**src/rtl/uart_rx_ctrl_pkg.sv**
```systemverilog
// Shared UART definitions: receiver state encoding and default frame timing,
// common to the transmitter and receiver sides.
package uart_rx_ctrl_pkg;

    localparam int DEFAULT_CLKS_PER_BIT = 868;
    localparam int DEFAULT_DATA_BITS    = 8;

    typedef enum logic [2:0] {
        IDLE  = 3'd0,
        START = 3'd1,
        DATA  = 3'd2,
        STOP  = 3'd3,
        BREAK = 3'd4
    } rx_state_t;

endpackage

```
**src/rtl/uart_rx_ctrl_sync_2ff.sv**
```systemverilog
// Two-flop synchroniser for the asynchronous serial line; resets to the idle
// (high) level so reset never looks like a start bit.
module sync_2ff (
    input  logic clk,
    input  logic rst,
    input  logic d,
    output logic q
);

    logic meta;

    // Shift the raw line through two flops to settle metastability
    always_ff @(posedge clk) begin
        if (rst) begin
            meta <= 1'b1;
            q    <= 1'b1;
        end else begin
            meta <= d;
            q    <= meta;
        end
    end

endmodule

```
**src/rtl/uart_rx_ctrl.sv**
```systemverilog
// UART receive sequencer: qualifies the start bit, times mid-bit samples,
// strobes each data bit into the external SIPO and checks the stop bit.
module uart_rx_ctrl
    import uart_rx_ctrl_pkg::*;
#(
    parameter int CLKS_PER_BIT = DEFAULT_CLKS_PER_BIT,
    parameter int DATA_BITS    = DEFAULT_DATA_BITS
) (
    input  logic clk,
    input  logic rst,
    input  logic rxin,
    input  logic en,
    output logic shift,
    output logic rx_bit,
    output logic busy,
    output logic done,
    output logic frame_err
);

    localparam int CNT_W = $clog2(CLKS_PER_BIT);
    localparam int IDX_W = $clog2(DATA_BITS + 1);

    localparam logic [CNT_W-1:0] BIT_LAST  = CNT_W'(CLKS_PER_BIT - 1);
    localparam logic [CNT_W-1:0] HALF_LAST = CNT_W'((CLKS_PER_BIT / 2) - 1);
    localparam logic [IDX_W-1:0] IDX_LAST  = IDX_W'(DATA_BITS - 1);

    rx_state_t        state;
    rx_state_t        state_nxt;
    logic [CNT_W-1:0] bit_cnt;
    logic [CNT_W-1:0] cnt_nxt;
    logic [IDX_W-1:0] bit_idx;
    logic [IDX_W-1:0] idx_nxt;
    logic             rxs;
    logic             shift_nxt;
    logic             rx_bit_nxt;
    logic             done_nxt;
    logic             err_nxt;

    sync_2ff u_sync (
        .clk (clk),
        .rst (rst),
        .d   (rxin),
        .q   (rxs)
    );

    // State, counters and the registered one-cycle strobes
    always_ff @(posedge clk) begin
        if (rst) begin
            state     <= IDLE;
            bit_cnt   <= '0;
            bit_idx   <= '0;
            shift     <= 1'b0;
            rx_bit    <= 1'b0;
            done      <= 1'b0;
            frame_err <= 1'b0;
        end else begin
            state     <= state_nxt;
            bit_cnt   <= cnt_nxt;
            bit_idx   <= idx_nxt;
            shift     <= shift_nxt;
            rx_bit    <= rx_bit_nxt;
            done      <= done_nxt;
            frame_err <= err_nxt;
        end
    end

    // Next state and bit timing; counters clear on every terminal count
    always_comb begin
        state_nxt = state;
        cnt_nxt   = bit_cnt;
        idx_nxt   = bit_idx;
        case (state)
            IDLE: begin
                cnt_nxt = '0;
                if (en && !rxs) begin
                    state_nxt = START;
                end
            end
            START: begin
                if (bit_cnt == HALF_LAST) begin
                    cnt_nxt   = '0;
                    idx_nxt   = '0;
                    state_nxt = rxs ? IDLE : DATA;
                end else begin
                    cnt_nxt = bit_cnt + 1'b1;
                end
            end
            DATA: begin
                if (bit_cnt == BIT_LAST) begin
                    cnt_nxt = '0;
                    idx_nxt = bit_idx + 1'b1;
                    if (bit_idx == IDX_LAST) begin
                        state_nxt = STOP;
                    end
                end else begin
                    cnt_nxt = bit_cnt + 1'b1;
                end
            end
            STOP: begin
                if (bit_cnt == BIT_LAST) begin
                    cnt_nxt   = '0;
                    state_nxt = rxs ? IDLE : BREAK;
                end else begin
                    cnt_nxt = bit_cnt + 1'b1;
                end
            end
            BREAK: begin
                cnt_nxt = '0;
                if (rxs) begin
                    state_nxt = IDLE;
                end
            end
            default: begin
                state_nxt = IDLE;
                cnt_nxt   = '0;
                idx_nxt   = '0;
            end
        endcase
    end

    // Strobe conditions at the sample points, plus the busy flag
    always_comb begin
        shift_nxt  = (state == DATA) && (bit_cnt == BIT_LAST);
        rx_bit_nxt = shift_nxt && rxs;
        done_nxt   = (state == STOP) && (bit_cnt == BIT_LAST) && rxs;
        err_nxt    = (state == STOP) && (bit_cnt == BIT_LAST) && !rxs;
        busy       = (state != IDLE);
    end

endmodule

```
**config.mk**
```make
export PLATFORM = asap7
export DESIGN_NAME = uart_rx_ctrl
export DESIGN_NICKNAME = d
export VERILOG_FILES = /design/src/rtl/uart_rx_ctrl_pkg.sv /design/src/rtl/uart_rx_ctrl_sync_2ff.sv /design/src/rtl/uart_rx_ctrl.sv
export SDC_FILE = /design/constraint.sdc
export NUM_CORES = 1
export LEC_CHECK = 0
export ABC_AREA = 1
export BUFFER_PORTS_ARGS = -buffer_cell BUFx2_ASAP7_75t_R
export CAP_MARGIN = 0
export CORE_MARGIN = 1
export CORE_UTILIZATION = 52
export CORNER = BC
export DETAILED_ROUTE_END_ITERATION = 8
export PLACE_DENSITY = 0.72
export SLEW_MARGIN = 20
export SYNTH_ARGS = -nofsm -noshare
export SYNTH_HDL_FRONTEND = slang
export SYNTH_SLANG_ARGS = --single-unit
```
**constraint.sdc**
```tcl
# times in ps, capacitances in fF
create_clock -name clk -period 390 [get_ports clk]
set_input_delay 78 -clock clk [delete_from_list [all_inputs] [get_ports clk]]
set_output_delay 78 -clock clk [all_outputs]
set_load 2 [all_outputs]
```
**asap7_excerpts/config.mk**
```make
# Some lines of asap7/config.mk
# The design's config.mk overrides what is set with ?=.
export DONT_USE_CELLS          = *x1p*_ASAP7* *xp*_ASAP7*
export DONT_USE_CELLS          += SDF* ICG*
export MIN_ROUTING_LAYER       ?= M2
export MIN_CLK_ROUTING_LAYER   ?= M4
export MAX_ROUTING_LAYER       ?= M7
```
**asap7_excerpts/tech.lef**
```lef
# Some lines of asap7/lef/asap7_tech_1x_201209.lef
LAYER M1
  TYPE ROUTING ;
  DIRECTION VERTICAL ;
  PITCH 0.036 ;
  WIDTH 0.018 ;
END M1
LAYER M2
  TYPE ROUTING ;
  DIRECTION HORIZONTAL ;
  WIDTH 0.018 ;
  PITCH 0.045 0.036 ;
END M2
LAYER M3
  TYPE ROUTING ;
  DIRECTION VERTICAL ;
  PITCH 0.036 ;
  WIDTH 0.018 ;
END M3
LAYER M4
  TYPE ROUTING ;
  DIRECTION HORIZONTAL ;
  PITCH 0.048 ;
  WIDTH 0.024 ;
END M4
LAYER M5
  TYPE ROUTING ;
  DIRECTION VERTICAL ;
  PITCH 0.048 ;
  WIDTH 0.024 ;
END M5
LAYER M6
  TYPE ROUTING ;
  DIRECTION HORIZONTAL ;
  PITCH 0.064 ;
  WIDTH 0.032 ;
END M6
LAYER M7
  TYPE ROUTING ;
  DIRECTION VERTICAL ;
  PITCH 0.064 ;
  WIDTH 0.032 ;
  TYPE ROUTING ;
  DIRECTION VERTICAL ;
END M7
# Some lines of asap7/lef/asap7sc7p5t_28_R_1x_220121a.lef
SITE asap7sc7p5t
  CLASS CORE ;
  SIZE 0.054 BY 0.270 ;
END asap7sc7p5t
```
**asap7_excerpts/setRC.tcl**
```tcl
# Some lines of asap7/setRC.tcl
# kohm/um and fF/um, for estimates until the routed wires are extracted.
set_layer_rc -layer M2 -resistance 4.62311E-02 -capacitance 1.84542E-01
set_layer_rc -layer M3 -resistance 3.63251E-02 -capacitance 1.53955E-01
set_layer_rc -layer M4 -resistance 2.03083E-02 -capacitance 1.89434E-01
set_layer_rc -layer M5 -resistance 1.93005E-02 -capacitance 1.71593E-01
set_layer_rc -layer M6 -resistance 1.18619E-02 -capacitance 1.76146E-01
set_layer_rc -layer M7 -resistance 1.25311E-02 -capacitance 1.47030E-01
set_wire_rc -signal -resistance 3.23151E-02 -capacitance 1.73323E-01
set_wire_rc -clock -resistance 5.13971E-02 -capacitance 1.44549E-01
```
**asap7_excerpts/cells.lib**
```liberty
/* Excerpt of the cell library that the flow read, with its values unchanged. It holds, for a
   selection of cell families, the type with the most total area after synthesis of run 1. It also
   covers part of the worst setup path after layout of run 1. Some of that path's arcs have their
   delay table, in full. Further tables are examples, with their first few index points only. Units
   and nominal conditions, the same in each file, are given once. Everything else is left out. */
/* asap7/lib/NLDM/asap7sc7p5t_INVBUF_RVT_FF_nldm_220122.lib.gz */
library (asap7sc7p5t_INVBUF_RVT_FF_nldm_211120) {
  delay_model : table_lookup;
  capacitive_load_unit (1,ff);
  leakage_power_unit : "1pW";
  time_unit : "1ps";
  voltage_unit : "1V";
  input_threshold_pct_fall : 50;
  input_threshold_pct_rise : 50;
  nom_temperature : 0;
  nom_voltage : 0.77;
  output_threshold_pct_fall : 50;
  output_threshold_pct_rise : 50;
  slew_lower_threshold_pct_fall : 10;
  slew_lower_threshold_pct_rise : 10;
  slew_upper_threshold_pct_fall : 90;
  slew_upper_threshold_pct_rise : 90;
  operating_conditions (PVT_0P77V_0C) {
    process : 1;
    temperature : 0;
    voltage : 0.77;
  }
  lu_table_template (delay_template_7x7_x1) {
    variable_1 : input_net_transition;
    variable_2 : total_output_net_capacitance;
  }
  cell (BUFx2_ASAP7_75t_R) {
    area : 0.0729;
    pin (Y) {
      direction : output;
      function : "A";
      max_capacitance : 92.16;
      timing () {
        related_pin : "A";
        timing_sense : positive_unate;
        timing_type : combinational;
        cell_rise (delay_template_7x7_x1) {
          index_1 ("5, 10, 20, 40, 80, 160, 320");
          index_2 ("1.44, 2.88, 5.76, 11.52, 23.04, 46.08, 92.16");
          values ( \
            "12.833, 15.1458, 19.2469, 27.0069, 42.2618, 72.6543, 133.354", \
            "14.375, 16.6819, 20.7855, 28.5441, 43.7948, 74.1835, 134.892", \
            "17.1077, 19.4002, 23.4934, 31.2509, 46.5124, 76.8973, 137.61", \
            "20.8177, 23.184, 27.2907, 35.1222, 50.3904, 80.7705, 141.482", \
            "25.6039, 28.1015, 32.3042, 40.0777, 55.4388, 85.8452, 146.558", \
            "31.6728, 34.398, 38.8072, 46.5747, 61.8341, 92.0182, 152.527", \
            "38.4882, 41.6179, 46.4592, 54.3858, 69.8277, 100.137, 160.306" \
          );
        }
      }
    }
    pin (A) {
      direction : input;
      capacitance : 0.577042;
    }
  }
}
/* asap7/lib/NLDM/asap7sc7p5t_SIMPLE_RVT_FF_nldm_211120.lib.gz */
library (asap7sc7p5t_SIMPLE_RVT_FF_nldm_250407) {
  lu_table_template (delay_template_7x7) {
    variable_1 : input_net_transition;
    variable_2 : total_output_net_capacitance;
  }
  power_lut_template (power_template_7x7) {
    variable_1 : input_transition_time;
    variable_2 : total_output_net_capacitance;
  }
  cell (AND2x2_ASAP7_75t_R) {
    area : 0.08748;
    cell_leakage_power : 91.3895;
    leakage_power () {
      value : 91.3895;
    }
    pin (Y) {
      direction : output;
      function : "(A * B)";
      max_capacitance : 92.16;
      timing () {
        related_pin : "A";
        timing_sense : positive_unate;
        timing_type : combinational;
        cell_fall (delay_template_7x7) {
          index_1 ("5, 10, 20, 40, 80, 160, 320");
          index_2 ("1.44, 2.88, 5.76, 11.52, 23.04, 46.08, 92.16");
          values ( \
            "14.7889, 17.0451, 20.8803, 27.86, 41.3652, 68.1907, 121.715", \
            "16.4898, 18.7461, 22.5859, 29.5735, 43.0813, 69.8785, 123.438", \
            "19.8157, 22.0731, 25.917, 32.9184, 46.4411, 73.2667, 126.787", \
            "25.0816, 27.4386, 31.3662, 38.4146, 51.9648, 78.7589, 132.277", \
            "32.54, 35.0937, 39.1746, 46.3279, 59.9448, 86.7175, 140.217", \
            "43.3031, 46.1448, 50.5439, 57.8752, 71.442, 98.2539, 151.8", \
            "59.4116, 62.6412, 67.507, 75.2738, 89.032, 115.719, 169.205" \
          );
        }
      }
    }
    pin (A) {
      direction : input;
      capacitance : 0.565527;
    }
    pin (B) {
      direction : input;
      capacitance : 0.577011;
    }
  }
  cell (NAND2x1_ASAP7_75t_R) {
    area : 0.08748;
    cell_leakage_power : 73.0228;
    leakage_power () {
      value : 73.0228;
    }
    pin (Y) {
      direction : output;
      function : "(!A) + (!B)";
      max_capacitance : 46.08;
    }
    pin (A) {
      direction : input;
      capacitance : 1.07898;
    }
    pin (B) {
      direction : input;
      capacitance : 1.08055;
    }
  }
  cell (NOR2x1_ASAP7_75t_R) {
    area : 0.08748;
    cell_leakage_power : 45.8729;
    leakage_power () {
      value : 45.8729;
    }
    pin (Y) {
      direction : output;
      function : "(!A * !B)";
      max_capacitance : 46.08;
      internal_power () {
        related_pin : "B";
        rise_power (power_template_7x7) {
          index_1 ("5, 10");
          index_2 ("0.72, 1.44");
          values ( \
            "0.582777, 0.596245", \
            "0.567803, 0.578972" \
          );
        }
      }
    }
    pin (A) {
      direction : input;
      capacitance : 1.08944;
    }
    pin (B) {
      direction : input;
      capacitance : 1.10419;
    }
  }
}
/* asap7/lib/NLDM/asap7sc7p5t_SEQ_RVT_FF_nldm_220123.lib */
library (asap7sc7p5t_SEQ_RVT_FF_nldm_220123) {
  lu_table_template (delay_template_7x7) {
    variable_1 : input_net_transition;
    variable_2 : total_output_net_capacitance;
  }
  power_lut_template (passive_power_template_7x1) {
    variable_1 : input_transition_time;
  }
  cell (DFFHQNx1_ASAP7_75t_R) {
    area : 0.2916;
    leakage_power () {
      value : 150.698;
    }
    pin (QN) {
      direction : output;
      function : "IQN";
      max_capacitance : 46.08;
      timing () {
        related_pin : "CLK";
        timing_sense : non_unate;
        timing_type : rising_edge;
        cell_fall (delay_template_7x7) {
          index_1 ("5, 10, 20, 40, 80, 160, 320");
          index_2 ("0.72, 1.44, 2.88, 5.76, 11.52, 23.04, 46.08");
          values ( \
            "32.221, 35.789, 41.5655, 50.4255, 65.2031, 92.4605, 145.878", \
            "33.746, 37.3171, 43.095, 51.954, 66.7169, 93.9906, 147.409", \
            "36.461, 40.0331, 45.8049, 54.6668, 69.46, 96.7046, 150.123", \
            "40.3932, 43.9543, 49.7248, 58.5865, 73.3693, 100.627, 154.045", \
            "45.564, 49.1282, 54.8955, 63.7651, 78.5317, 105.809, 159.231", \
            "52.3004, 55.8437, 61.6145, 70.4879, 85.2735, 112.537, 165.966", \
            "60.604, 64.1543, 69.9242, 78.7897, 93.5819, 120.861, 174.31" \
          );
        }
      }
    }
    pin (CLK) {
      direction : input;
      capacitance : 0.52201;
      internal_power () {
        when : "(!D * !QN)";
        fall_power (passive_power_template_7x1) {
          index_1 ("5, 10");
          values ( \
            "0.729938, 0.724046" \
          );
        }
      }
    }
    pin (D) {
      direction : input;
      capacitance : 0.62135;
    }
    ff (IQN,IQNN) {
      clocked_on : "CLK";
      next_state : "!D";
    }
  }
}
```
# Yosys cells after proc, flatten, opt, wreduce, memory -nomap -nowiden
# Index checks and enable logic that the tools add are counted.
# word_totals
output_inout_bits	5
elab_cells	53
regBits	23
# classes
n_eq_ne	13
n_mux	15
n_reduce_logical	13
add_sub_neg	2
bitwise	1
# ops
operator	count
two-way mux 3 bit	7
two-way mux 10 bit	2
case mux 10 bit (2 select lines)	1
case mux 3 bit (5 select lines)	1
case mux 4 bit (3 select lines)	1
adder 10 x 1 -> 10 bit, second input constant	1
equality test 10 bit, second input constant	1
equality test 10 x 9 -> 1 bit, second input constant	1
!= test 2 bit, second input constant	5
two-way mux 4 bit	2
equality test 3 x 2 -> 1 bit, second input constant	2
logical AND 1 bit	6
AND reduction 6 bit	1
adder 4 x 1 -> 4 bit, second input constant	1
equality test 4 x 3 -> 1 bit, second input constant	1
equality test 3 x 1 -> 1 bit, second input constant	1
equality test 3 bit, second input constant	1
zero test 3 bit	1
AND reduction 3 bit	1
nonzero test 3 bit	1
OR reduction 3 bit	1
two-way mux 2 bit	1
!= test 2 x 1 -> 1 bit, second input constant	1
OR reduction 2 bit	1
other kinds (2)	2

# Longest topological paths before layout
# Gate-level depths: netlist of run 1.
# depth
depth_word	4
ltp_mapped	9
ltp_nobuf	8

# Cells and area by module
# From an unflattened synthesis of run 1, not the netlist that was laid out.
# unflattened
hier_cells	166
area_unflattened_um2	20.951
# modules_own_cells
module	cells_per_inst	area_each_um2	n_inst
uart_rx_ctrl	159	19.931	1
sync_2ff	7	1.021	1

# Worst setup path after synthesis of run 1
# OpenSTA, ideal clock, no wires.
# synth_path
kind	input to register
startpoint	input port rst
endpoint	register bit_cnt[8]
required_time_ps	377.7
cell_stages	4
setup_slack_ps	197.7
arrival_ps	180.0
path_cell_list	INVx1 > OA211x2 > NAND2x2 > NOR3x1
# synth_rtl
element	line_no	rtl
start, declared	uart_rx_ctrl.sv:10	input logic rst,
end signal, assigned	uart_rx_ctrl.sv:58	bit_cnt <= cnt_nxt;
end, declared	uart_rx_ctrl.sv:29	logic [CNT_W-1:0] bit_cnt;

# Worst setup path in the final report of run 1
# layout_path
startpoint	register state[0]
endpoint	output port busy
# layout_via
elab_chain_cells	1
# layout_lines
element	line_no	rtl
start, declared	uart_rx_ctrl.sv:27	rx_state_t state;
start signal, assigned	uart_rx_ctrl.sv:57	state <= state_nxt;
nonzero test 3 bit	uart_rx_ctrl.sv:127	busy = (state != IDLE);
end, declared	uart_rx_ctrl.sv:15	output logic busy,
# Every way passes these cells.

# Use of the excerpt's cells after synthesis of run 1
# synth_cell_usage
lib_cell	count	area_um2
DFFHQNx1	23	6.707
NOR2x1	27	2.362
AND2x2	13	1.137
NAND2x1	12	1.050
BUFx2	1	0.073
types not in the excerpt (22)	77	8.238
total	153	19.566

# Worst setup path after layout of run 1, arc by arc
# With extracted wires. A load is pins plus wire; the timer also models wire resistance, so a delay can differ from the table's value at that load.
# layout_path_start
kind	register to output
launch_clk_at_ps	35.7
# layout_path_arcs
lib_cell	arc	edges	input_wire_delay_ps	input_slew_ps	fanout	load_fF	cell_delay_ps
DFFHQNx1	CLK to QN	rise to fall	0.0	29.0	5	5.10	54.1
AND2x2	A to Y	fall to fall	0.3	37.1	3	3.01	26.8
NAND2x1	B to Y	fall to rise	0.1	11.9	1	0.64	8.0
BUFx2	A to Y	rise to rise	0.1	18.1	1	2.12	17.6
# layout_capture
arrival_ps	142.8
required_time_ps	312.0
setup_slack_ps	169.2

==> results of run 1 <==
-- layout by cell type (no fill, tap or decap) --
master     n
AND2x2    13
AND2x4     1
AND3x1     7
AND3x4     1
AND4x1     1
AND4x2     3
AO21x1     3
AOI21x1    4
BUFx2     12
DFFHQNx1  23
INVx1     20
INVx2      2
NAND2x1   12
NAND2x2    2
NAND3x1    6
NAND3x2    2
NOR2x1    27
NOR2x2     1
NOR3x1     2
OA211x2    1
OA21x2     3
OAI21x1    8
OR2x2      1
OR5x1      1
XNOR2x2    4
XOR2x2     3
-- layout make-up --
class,instances,area [um2]
clock buffers,4,0.292
fillers,181,14.7
inverters,22,0.991
multi-input cells,106,11.7
flip-flops and latches,23,6.71
well taps,44,1.28
repair buffers,8,0.583
-- metal layers --
metal / global-route usage (%) / wire length, um / vias to the layer above
M2: 12.5 / 106 / 612
M1: - / - / 501
M3: 10.4 / 130 / 37
M5: 1.57 / 4 / 0
M7: 0 / 0 / -
M6: 0 / 0 / 0
M4: 1.50 / 17 / 8
-- worst max-delay path: stages, from the launching register on --
cell      delay [ps]
DFFHQNx1          54
AND2x2            27
NAND2x1            8
BUFx2             18
-- state kept, by name (all words and copies together) (netlist names) --
signal	count
u_sync.q	1
frame_err	1
state	3
shift	1
u_sync.meta	1
bit_cnt	10
rx_bit	1
done	1
bit_idx	4
-- how the worst max path moves through the flow --
stage                     startpoint          to  cells past startpoint
after floorplan                  rst  bit_cnt[8]                      4
after global placement           rst  bit_cnt[8]                      5
after detailed placement         rst  bit_cnt[8]                      5
after CTS                   state[0]        busy                      3
after global routing        state[0]        busy                      3
final                       state[0]        busy                      3
-- Yosys cell counts, drive strengths merged --
library cell  number
AND3               8
AND4               4
XOR2               3
OA211              1
AOI21              4
NAND3              8
NAND2             14
OR2                1
BUF                2
OR5                1
NOR2              28
OA21               3
NOR3               2
DFFHQN            23
INV               22
XNOR2              4
AO21               3
AND2              14
OAI21              8
-- power breakdown --
part	total (mW)	internal, mW	switching [mW]
Clock	0.0411	0.0138	0.0273
Combinational	0.172	0.0710	0.101
Sequential	0.123	0.106	0.0174
-- cell families after synthesis --
group / Yosys count / synth area share (%)
buf+inv: 24 / 6.04
compound gates: 19 / 10.7
simple gates: 80 / 43.3
xor+xnor: 7 / 5.74
flops: 23 / 34.3
-- metrics by stage --
step | power [mW] | instance area [um2] | setup slack, ps | instances | hold slack (ps)
finish | 0.336 | 21.5 | 169 | 207 | 29.8
detailed placement | 0.299 | 21.2 | 166 | 203 | 31.4
global route | 0.347 | 21.5 | 166 | 207 | 31.7
global placement | 0.299 | 21.2 | 167 | 203 | 31.1
CTS | 0.338 | 21.5 | 169 | 207 | 30.4
floorplan | 0.287 | 19.6 | 198 | 153 | 30.4
==> reports/metrics.cfg, run 1 <==
[worst_hold_path]
hold_path.class = reg2reg
whs_path_depth = 1
hold_path_end = u_sync.q
holdCritStartpoint = u_sync.meta

[critical_path]
reg2reg_from = bit_cnt[4]
required_ps = 312
arrival_ps = 143
critPathMaxFanout = 5
worstSetupPathType = reg2out
reg2reg_depth = 6
r2r_slack_ps = 196
start_kind = flip-flop
rr_endpoint = bit_cnt[8]
endpoint_kind = output pin

[timing]
slew_violations = 0
finalSetupTns_ps = 0
skew_ps = 3.15
maxSlewHeadroom_pct = 77.5
min_period_over_period_pct = 56.6
finalHoldViolCount = 0
fin_crit_ps = 221
worstMarginPinSlew_ps = 72.0
finalSetupViolCount = 0
rsz0062_at_grt = false
timing.fmax_mhz = 4530

[floorplanning]
core_um2 = 36.2
rows = 22
die_h_um = 8.13
die_x_um = 8.13
die_area_um2 = 66.2
io_pins = 9
initial_utilization_pct = 54.0

[run_status]
outcome = finished, final reports clean

[cts]
h-tree-depth = 1
cts_tree = done
path_clk_slew_ps = 29
cts-resized-gates = 0
clk_latency_ps = 36
cts_root_buf = BUFx2
cts_buffer_depth = 2
post-cts-setup-buffers = 0
cts_hold_buf = 0
numCtsBuffers = 3
clkSinkCount = 23

[synth]
ys_ff_latch = 23
synth.distinct_cells = 27
synth_area_um2 = 19.6
yosysWarnings = 1
synth_area_leaders = DFFHQNx1, NOR2x1, AND2x2
synth-seq-area-share_pct = 34.3
syn-instance-count = 153
netlist.area_leader.share_pct = 34.3
synth_top_cell_by_area = DFFHQNx1
syn-num-nets = 157
syn_area_per_cell_um2 = 0.128

[final_layout]
area_delta_synth_final_pct = 10.1
post-route-util_pct = 59.4
diodes = 0
drive_gt1_share_pct = 30.1
nets = 168

[global_route]
grt_pass1_wl_um = 469
grt_pass1_vias = 1150
grt_max_degree = 13
track_usage_pct = 5.34
overflow = 0

[power_and_ir_drop]
p_leak_nw = 12.8
ir_worst_vdd_uv = 3470
power_density_mw_per_mm2 = 15600

[detailed_routing]
dr.pass1.iters = 2
viasPerCell = 5.59
drc = 0
wirelength_um = 259
vias = 1158
detail_route.wl_per_cell_um = 1.25
drtAntennaViolNets = 0
initialDrtViolationCount = 28

[placement]
dp_hpwl_um = 211
numPortBuffers = 8
gp_congestion = 0.466

[flow_run]
cap_viol_max_count = 0

Note: power is estimated with default switching activity, not from simulation.
==> inputs of run 2 (changes only) <==
ABC_AREA = 0   (was 1)
PLACE_DENSITY = 0.75   (was 0.72)
clock period = 185 ps   (was 390 ps; I/O delays follow)
==> run 2 against run 1 <==
  * Die area down 8.8%
  * Clock-buffer cell count unchanged
  * Utilization up 4.4 points
  * Clock power up 110%
  * Design area down 3.9%
  * Sequential cell count unchanged
  * Register-to-register slack worse by 200 ps
  * Cell count down 2.4%
  * Worst setup slack worse by 170 ps
  * Sequential power up 61%
  * Wire length up 12%
  * Critical path type is now reg2reg
  * Largest cell class unchanged
  * Largest power group is now registers
==> reports/metrics.cfg, run 2 <==
[run_status]
outcome = finished, final reports clean

[cts]
h-tree-depth = 1  ; unchanged
cts_hold_buf = 0  ; unchanged
cts_buffer_depth = 2  ; unchanged
cts_root_buf = BUFx2
path_clk_slew_ps = 29  ; about the same
clk_latency_ps = 36  ; about the same
numCtsBuffers = 3  ; unchanged
clkSinkCount = 23  ; unchanged
cts_tree = done

[critical_path]
critPathMaxFanout = 4  ; -1
start_kind = flip-flop
worstSetupPathType = reg2reg
required_ps = 216  ; -96 ps
reg2reg_depth = 6  ; unchanged
rr_endpoint = bit_cnt[8]
crit_buf_inv = 1  ; unchanged
path_cells = OR5x1 -> OR3x1 -> BUFx3 -> OR2x2 -> NAND2x1 -> AND3x1
cp_slowest_cell = DFFHQNx2
r2r_slack_ps = 1  ; -195 ps
slowest_delay_ps = 51  ; -3 ps
arrival_ps = 215  ; +72 ps
reg2reg_from = bit_cnt[1]
endpoint_kind = flip-flop
critical_path.top_delay_family = simple AND/OR/NAND/NOR gates

[flow_run]
cap_viol_max_count = 0  ; unchanged

[synth]
ys_ff_latch = 23  ; unchanged
synth_area_leaders = DFFHQNx1, AND3x1, NAND2x1
synth_top_cell_by_area = DFFHQNx1
synth.distinct_cells = 27  ; unchanged
synth_area_um2 = 17.3  ; -12%
syn-num-nets = 137  ; -13%
synth_commonest_cells = DFFHQNx1, AND3x1, INVx1, NAND2x1, AND2x2
netlist.area_leader.share_pct = 38.8  ; +4.5 points
syn-instance-count = 133  ; -13%
yosysWarnings = 1  ; unchanged
synth-seq-area-share_pct = 38.8  ; +4.5 points
synth_ff_type = DFFHQNx1
async_flop_share_pct = 0  ; unchanged
syn_area_per_cell_um2 = 0.130  ; +1.7%
yosysMostFrequentCell = DFFHQNx1

[global_route]
track_usage_pct = 6.45  ; +1.1 points
overflow = 0  ; unchanged
grt_pass1_wl_um = 495  ; +5.5%
grt_pass1_vias = 1214  ; +5.6%
grt_max_degree = 13  ; unchanged

[final_layout]
regMostFlops = bit_cnt
regArea_um2 = 6.74  ; +0.43%
final_common_cell = DFFHQNx1
diodes = 0  ; unchanged
fill_cells = 178  ; -1.7%
multi_input_area_um2 = 9.40  ; -19%
post-route-util_pct = 63.8  ; +4.4 points
area_delta_synth_final_pct = 19.7
nets = 165  ; -1.8%
final_cell_mix = DFFHQNx1, BUFx3, INVx1, AND3x1, BUFx2
drive_gt1_share_pct = 37.5  ; +7.4 points
largestRegisters = bit_cnt (10), bit_idx (4), state (3)
largest_reg_flops = 10  ; unchanged

[detailed_routing]
initialDrtViolationCount = 39  ; +39%
wl_m2_um = 102  ; -3.8%
m3_length_um = 159  ; +22%
wirelength_um = 289  ; +12%
viasPerCell = 6.34  ; +13%
vias = 1280  ; +11%
routed.top_layer = M5
wl_m4_um = 21  ; +24%
drc = 0  ; unchanged
detail_route.wl_per_cell_um = 1.43  ; +14%
dr.pass1.iters = 3  ; +1
drtAntennaViolNets = 0  ; unchanged

[timing]
finalHoldViolCount = 0  ; unchanged
min_period_over_period_pct = 99.4
maxSlewHeadroom_pct = 82.5  ; +5.0 points
skew_ps = 3.22  ; +0.0658 ps
finalSetupViolCount = 0  ; unchanged
timing.hold.ws_ps = 11.6  ; -18.2 ps
rsz0062_at_grt = true
worstMarginPinSlew_ps = 56.0  ; -16.0 ps
timing.fmax_mhz = 5440
slew_violations = 0  ; unchanged
fin_crit_ps = 184
finalSetupTns_ps = 0  ; unchanged

[floorplanning]
core_um2 = 32.5  ; -10%
io_pins = 9  ; unchanged
initial_utilization_pct = 53.3  ; -0.70 points
rows = 21  ; -4.5%
die_area_um2 = 60.3  ; -8.8%
die_h_um = 7.77  ; -4.5%
die_x_um = 7.77  ; -4.5%

[worst_hold_path]
holdCritStartpoint = rst
whs_path_depth = 2  ; +1
hold_path_end = state[1]
hold_path.class = in2reg

[placement]
numPortBuffers = 8  ; unchanged
dp_hpwl_um = 225  ; +6.8%
gp_congestion = 0.509  ; +9.2%

[power_and_ir_drop]
p_leak_nw = 13.8  ; +8.0%
power_density_mw_per_mm2 = 18300  ; +18%
ir_worst_vdd_uv = 8990  ; +160%

## run 2: cell count changes in the layout (fill, tap and decap cells not counted), moves of 4 or more
cell,previous run,this run
OR4x1,0,5
OA31x2,0,4
OR3x1,0,5
AND3x1,7,17
OAI21x1,8,2
NAND3x1,6,0
OR2x2,1,5
AND2x2,13,9
NOR2x1,27,5
BUFx3,0,18
## run 2: cells by family after synthesis
logic type	synth area share (%)
simple gates	34.2
flops	38.8
xor+xnor	1.85
buf+inv	6.83
compound gates	18.3
## run 2: metrics by stage
step | cells | setup slack, ps | cell area [um2] | power (mW)
3_5_place_dp | 196 | 1.32 | 20.2 | 0.294
5_1_grt | 202 | -2.99 | 20.7 | 0.387
4_1_cts | 200 | 1.38 | 20.5 | 0.373
3_3_place_gp | 196 | 2.18 | 20.2 | 0.293
6_report | 202 | 1.03 | 20.7 | 0.380
2_1_floorplan | 133 | -7.16 | 17.3 | 0.280
## run 2: final cells by class
cell class	instances	share of cell area, %
sequential	23	32.5
tap	42	5.92
multi-input combinational	89	45.4
inverter	17	3.59
clock buffer	4	1.41
timing repair buffer	27	11.1
## run 2: how the worst max path moves through the flow
| stage | start | to | slack (ps) | depth (start not counted) |
|---|---|---|---|---|
| after floorplan | bit_cnt[0] | bit_idx[1] | -7 | 7 |
| after global placement | bit_cnt[3] | bit_cnt[9] | 2 | 5 |
| after detailed placement | bit_cnt[5] | bit_idx[1] | 1 | 5 |
| after CTS | bit_cnt[3] | bit_cnt[9] | 1 | 5 |
| after global routing | bit_cnt[0] | bit_idx[1] | -3 | 5 |
| final | bit_cnt[1] | bit_cnt[8] | 1 | 6 |
## run 2: power by group
group | internal, mW | switching, mW | leakage, nW
logic | 0.0450 | 0.0505 | 9.78
registers | 0.193 | 0.00493 | 3.82
clock network | 0.0291 | 0.0577 | 0.174
## run 2: repair_timing
action | CTS | global route
setup buffers | 0 | 2
setup endpoints to repair | 0 | 4
resized for setup | 0 | 1
## run 2: routing by layer
layer | vias up | global-route usage [%]
M6 | 0 | 0
M4 | 10 | 2.66
M2 | 686 | 11.9
M7 | - | 0
M1 | 523 | -
M5 | 0 | 1.60
M3 | 61 | 14.9
==> inputs of run 3 (changes only) <==
CTS_BUF_LIST = BUFx8_ASAP7_75t_R   (was not set)
==> run 3 against run 2 <==
  * Worst setup slack improved by 3.9 ps
  * Sequential share of layout area decreased by 0.069 points
  * Via count decreased by 1.4%
  * Combinational power decreased by 6.2%
  * Global-route usage increased by 0.074 points
  * Worst hold slack improved by 3.0 ps
  * Utilization increased by 0.13 points
  * Die area unchanged
  * Cell count decreased by 0.99%
  * Maximum frequency increased by 2.2%
==> reports/metrics.cfg, run 3 (synthesis gave the netlist of run 2 again) <==
[cts]
cts_hold_buf = 0  ; unchanged
cts_buffer_depth = 2  ; unchanged
path_clk_slew_ps = 13  ; -15 ps
clkSinkCount = 23  ; unchanged
cts-resized-gates = 0  ; unchanged
h-tree-depth = 1  ; unchanged
post-cts-setup-buffers = 0  ; unchanged
numCtsBuffers = 3  ; unchanged
clk_latency_ps = 35  ; about the same
cts_tree = done
cts_root_buf = BUFx8

[placement]
numPortBuffers = 8  ; unchanged
gp_congestion = 0.509  ; unchanged
dp_hpwl_um = 225  ; unchanged
dp.cells = 196  ; unchanged
place_ws_ps = 1.32  ; unchanged

[critical_path]
endpoint_kind = flip-flop
start_kind = flip-flop
rr_endpoint = bit_cnt[9]
critPathMaxFanout = 4  ; unchanged
reg2reg_depth = 5  ; -1
worstSetupPathType = reg2reg
startpoint = bit_cnt[3]
reg2reg_from = bit_cnt[3]
arrival_ps = 208  ; -7 ps
crit_end = bit_cnt[9]
r2r_slack_ps = 5  ; +4 ps
required_ps = 212  ; -3 ps

[timing]
skew_ps = 2.16  ; -1.06 ps
min_period_over_period_pct = 97.3  ; -2.1 points
rsz0062_at_grt = false
worstMarginPinSlew_ps = 56.1  ; +0.135 ps
timing.fmax_mhz = 5550  ; +2.2%
fin_crit_ps = 180  ; -3.92 ps
finalHoldViolCount = 0  ; unchanged
maxSlewHeadroom_pct = 82.5  ; about the same
finalWorstSetupSlack_ps = 4.95  ; +3.92 ps
slew_violations = 0  ; unchanged
finalSetupViolCount = 0  ; unchanged

[floorplanning]
initial_utilization_pct = 53.3  ; unchanged
die_area_um2 = 60.3  ; unchanged
rows = 21  ; unchanged
die_x_um = 7.77  ; unchanged
io_pins = 9  ; unchanged
die_h_um = 7.77  ; unchanged
core_um2 = 32.5  ; unchanged

[global_route]
overflow = 0  ; unchanged
grt_pass1_vias = 1212  ; -0.16%
grt_max_degree = 13  ; unchanged
grt_pass1_wl_um = 498  ; +0.61%
track_usage_pct = 6.52  ; +0.074 points

[power_and_ir_drop]
power_density_mw_per_mm2 = 20400  ; +11%
p_leak_nw = 13.8  ; -0.16%
ir_worst_vdd_uv = 11800  ; +31%
p_total_uw = 424  ; +12%

[detailed_routing]
drc = 0  ; unchanged
initialDrtViolationCount = 30  ; -23%
vias = 1262  ; -1.4%
viasPerCell = 6.31  ; -0.42%
detail_route.wl_per_cell_um = 1.43  ; -0.40%
dr.pass1.iters = 3  ; unchanged
wirelength_um = 285  ; -1.4%
drtAntennaViolNets = 0  ; unchanged

[final_layout]
diodes = 0  ; unchanged
regMostFlops = bit_cnt
fill_cells = 179  ; +0.56%
post-route-util_pct = 63.9  ; +0.13 points
final_common_cell = DFFHQNx1
drive_gt1_share_pct = 36.1  ; -1.4 points
final_cell_mix = DFFHQNx1, INVx1, AND3x1, BUFx3, NAND2x1
largest_reg_flops = 10  ; unchanged
largestRegisters = bit_cnt (10), bit_idx (4), state (3)
nets = 163  ; -1.2%
area_delta_synth_final_pct = 20.0
final_cells = 200  ; -0.99%

[flow_run]
cap_viol_max_count = 0  ; unchanged

[run_status]
outcome = finished, final reports clean

[worst_hold_path]
hold_path.class = in2reg

==> run 3: cell types whose count changed in the layout (fill, tap and decap cells not counted), sizes merged <==
cell | previous run | this run
INV | 17 | 18
BUF | 31 | 28
==> run 3: how the worst min path moves through the flow <==
stage / cells past startpoint / slack [ps] / to / from
after floorplan: 1 / 30 / u_sync.q / u_sync.meta
after global placement: 1 / 31 / u_sync.q / u_sync.meta
after detailed placement: 1 / 32 / u_sync.q / u_sync.meta
after CTS: 2 / 15 / state[1] / rst
after global routing: 2 / 16 / u_sync.meta / rxin
final: 2 / 15 / state[1] / rst
==> run 3: area by class of cell <==
class / instances / area, um2 / share of cell area [%]
tap: 42 / 1.22 / 5.90
timing repair buffer: 25 / 2.07 / 9.98
multi-input combinational: 89 / 9.40 / 45.3
inverter: 17 / 0.744 / 3.58
sequential: 23 / 6.74 / 32.5
clock buffer: 3 / 0.525 / 2.53
clock inverter: 1 / 0.0437 / 0.211
==> run 3: metal layers <==
metal / routed length [um] / track usage [%] / up-vias
M1: - / - / 519
M2: 99 / 12.1 / 676
M3: 159 / 14.9 / 58
M4: 20 / 2.66 / 9
M5: 5 / 1.82 / 0
M6: 0 / 0 / 0
M7: 0 / 0 / -
==> run 3: through the flow <==
stage / TNS (ps) / instance area [um2] / hold WS (ps)
floorplan: -25.0 / 17.3 / 30.4
CTS: 0 / 20.7 / 14.6
global route: 0 / 20.7 / 15.8
finish: 0 / 20.7 / 14.6
detailed placement: 0 / 20.2 / 32.2
global placement: 0 / 20.2 / 30.7
==> run 3: power by group <==
part	switching [mW]	internal, mW	total, mW
logic	0.0492	0.0402	0.0895
clock network	0.0605	0.0751	0.136
registers	0.00493	0.194	0.199
==> run 3: worst max-delay path: stages (launching register included) <==
cell	delay [ps]
DFFHQNx1	43
OR5x1	39
OR3x1	29
OR3x1	26
XNOR2x2	22
AND2x2	14
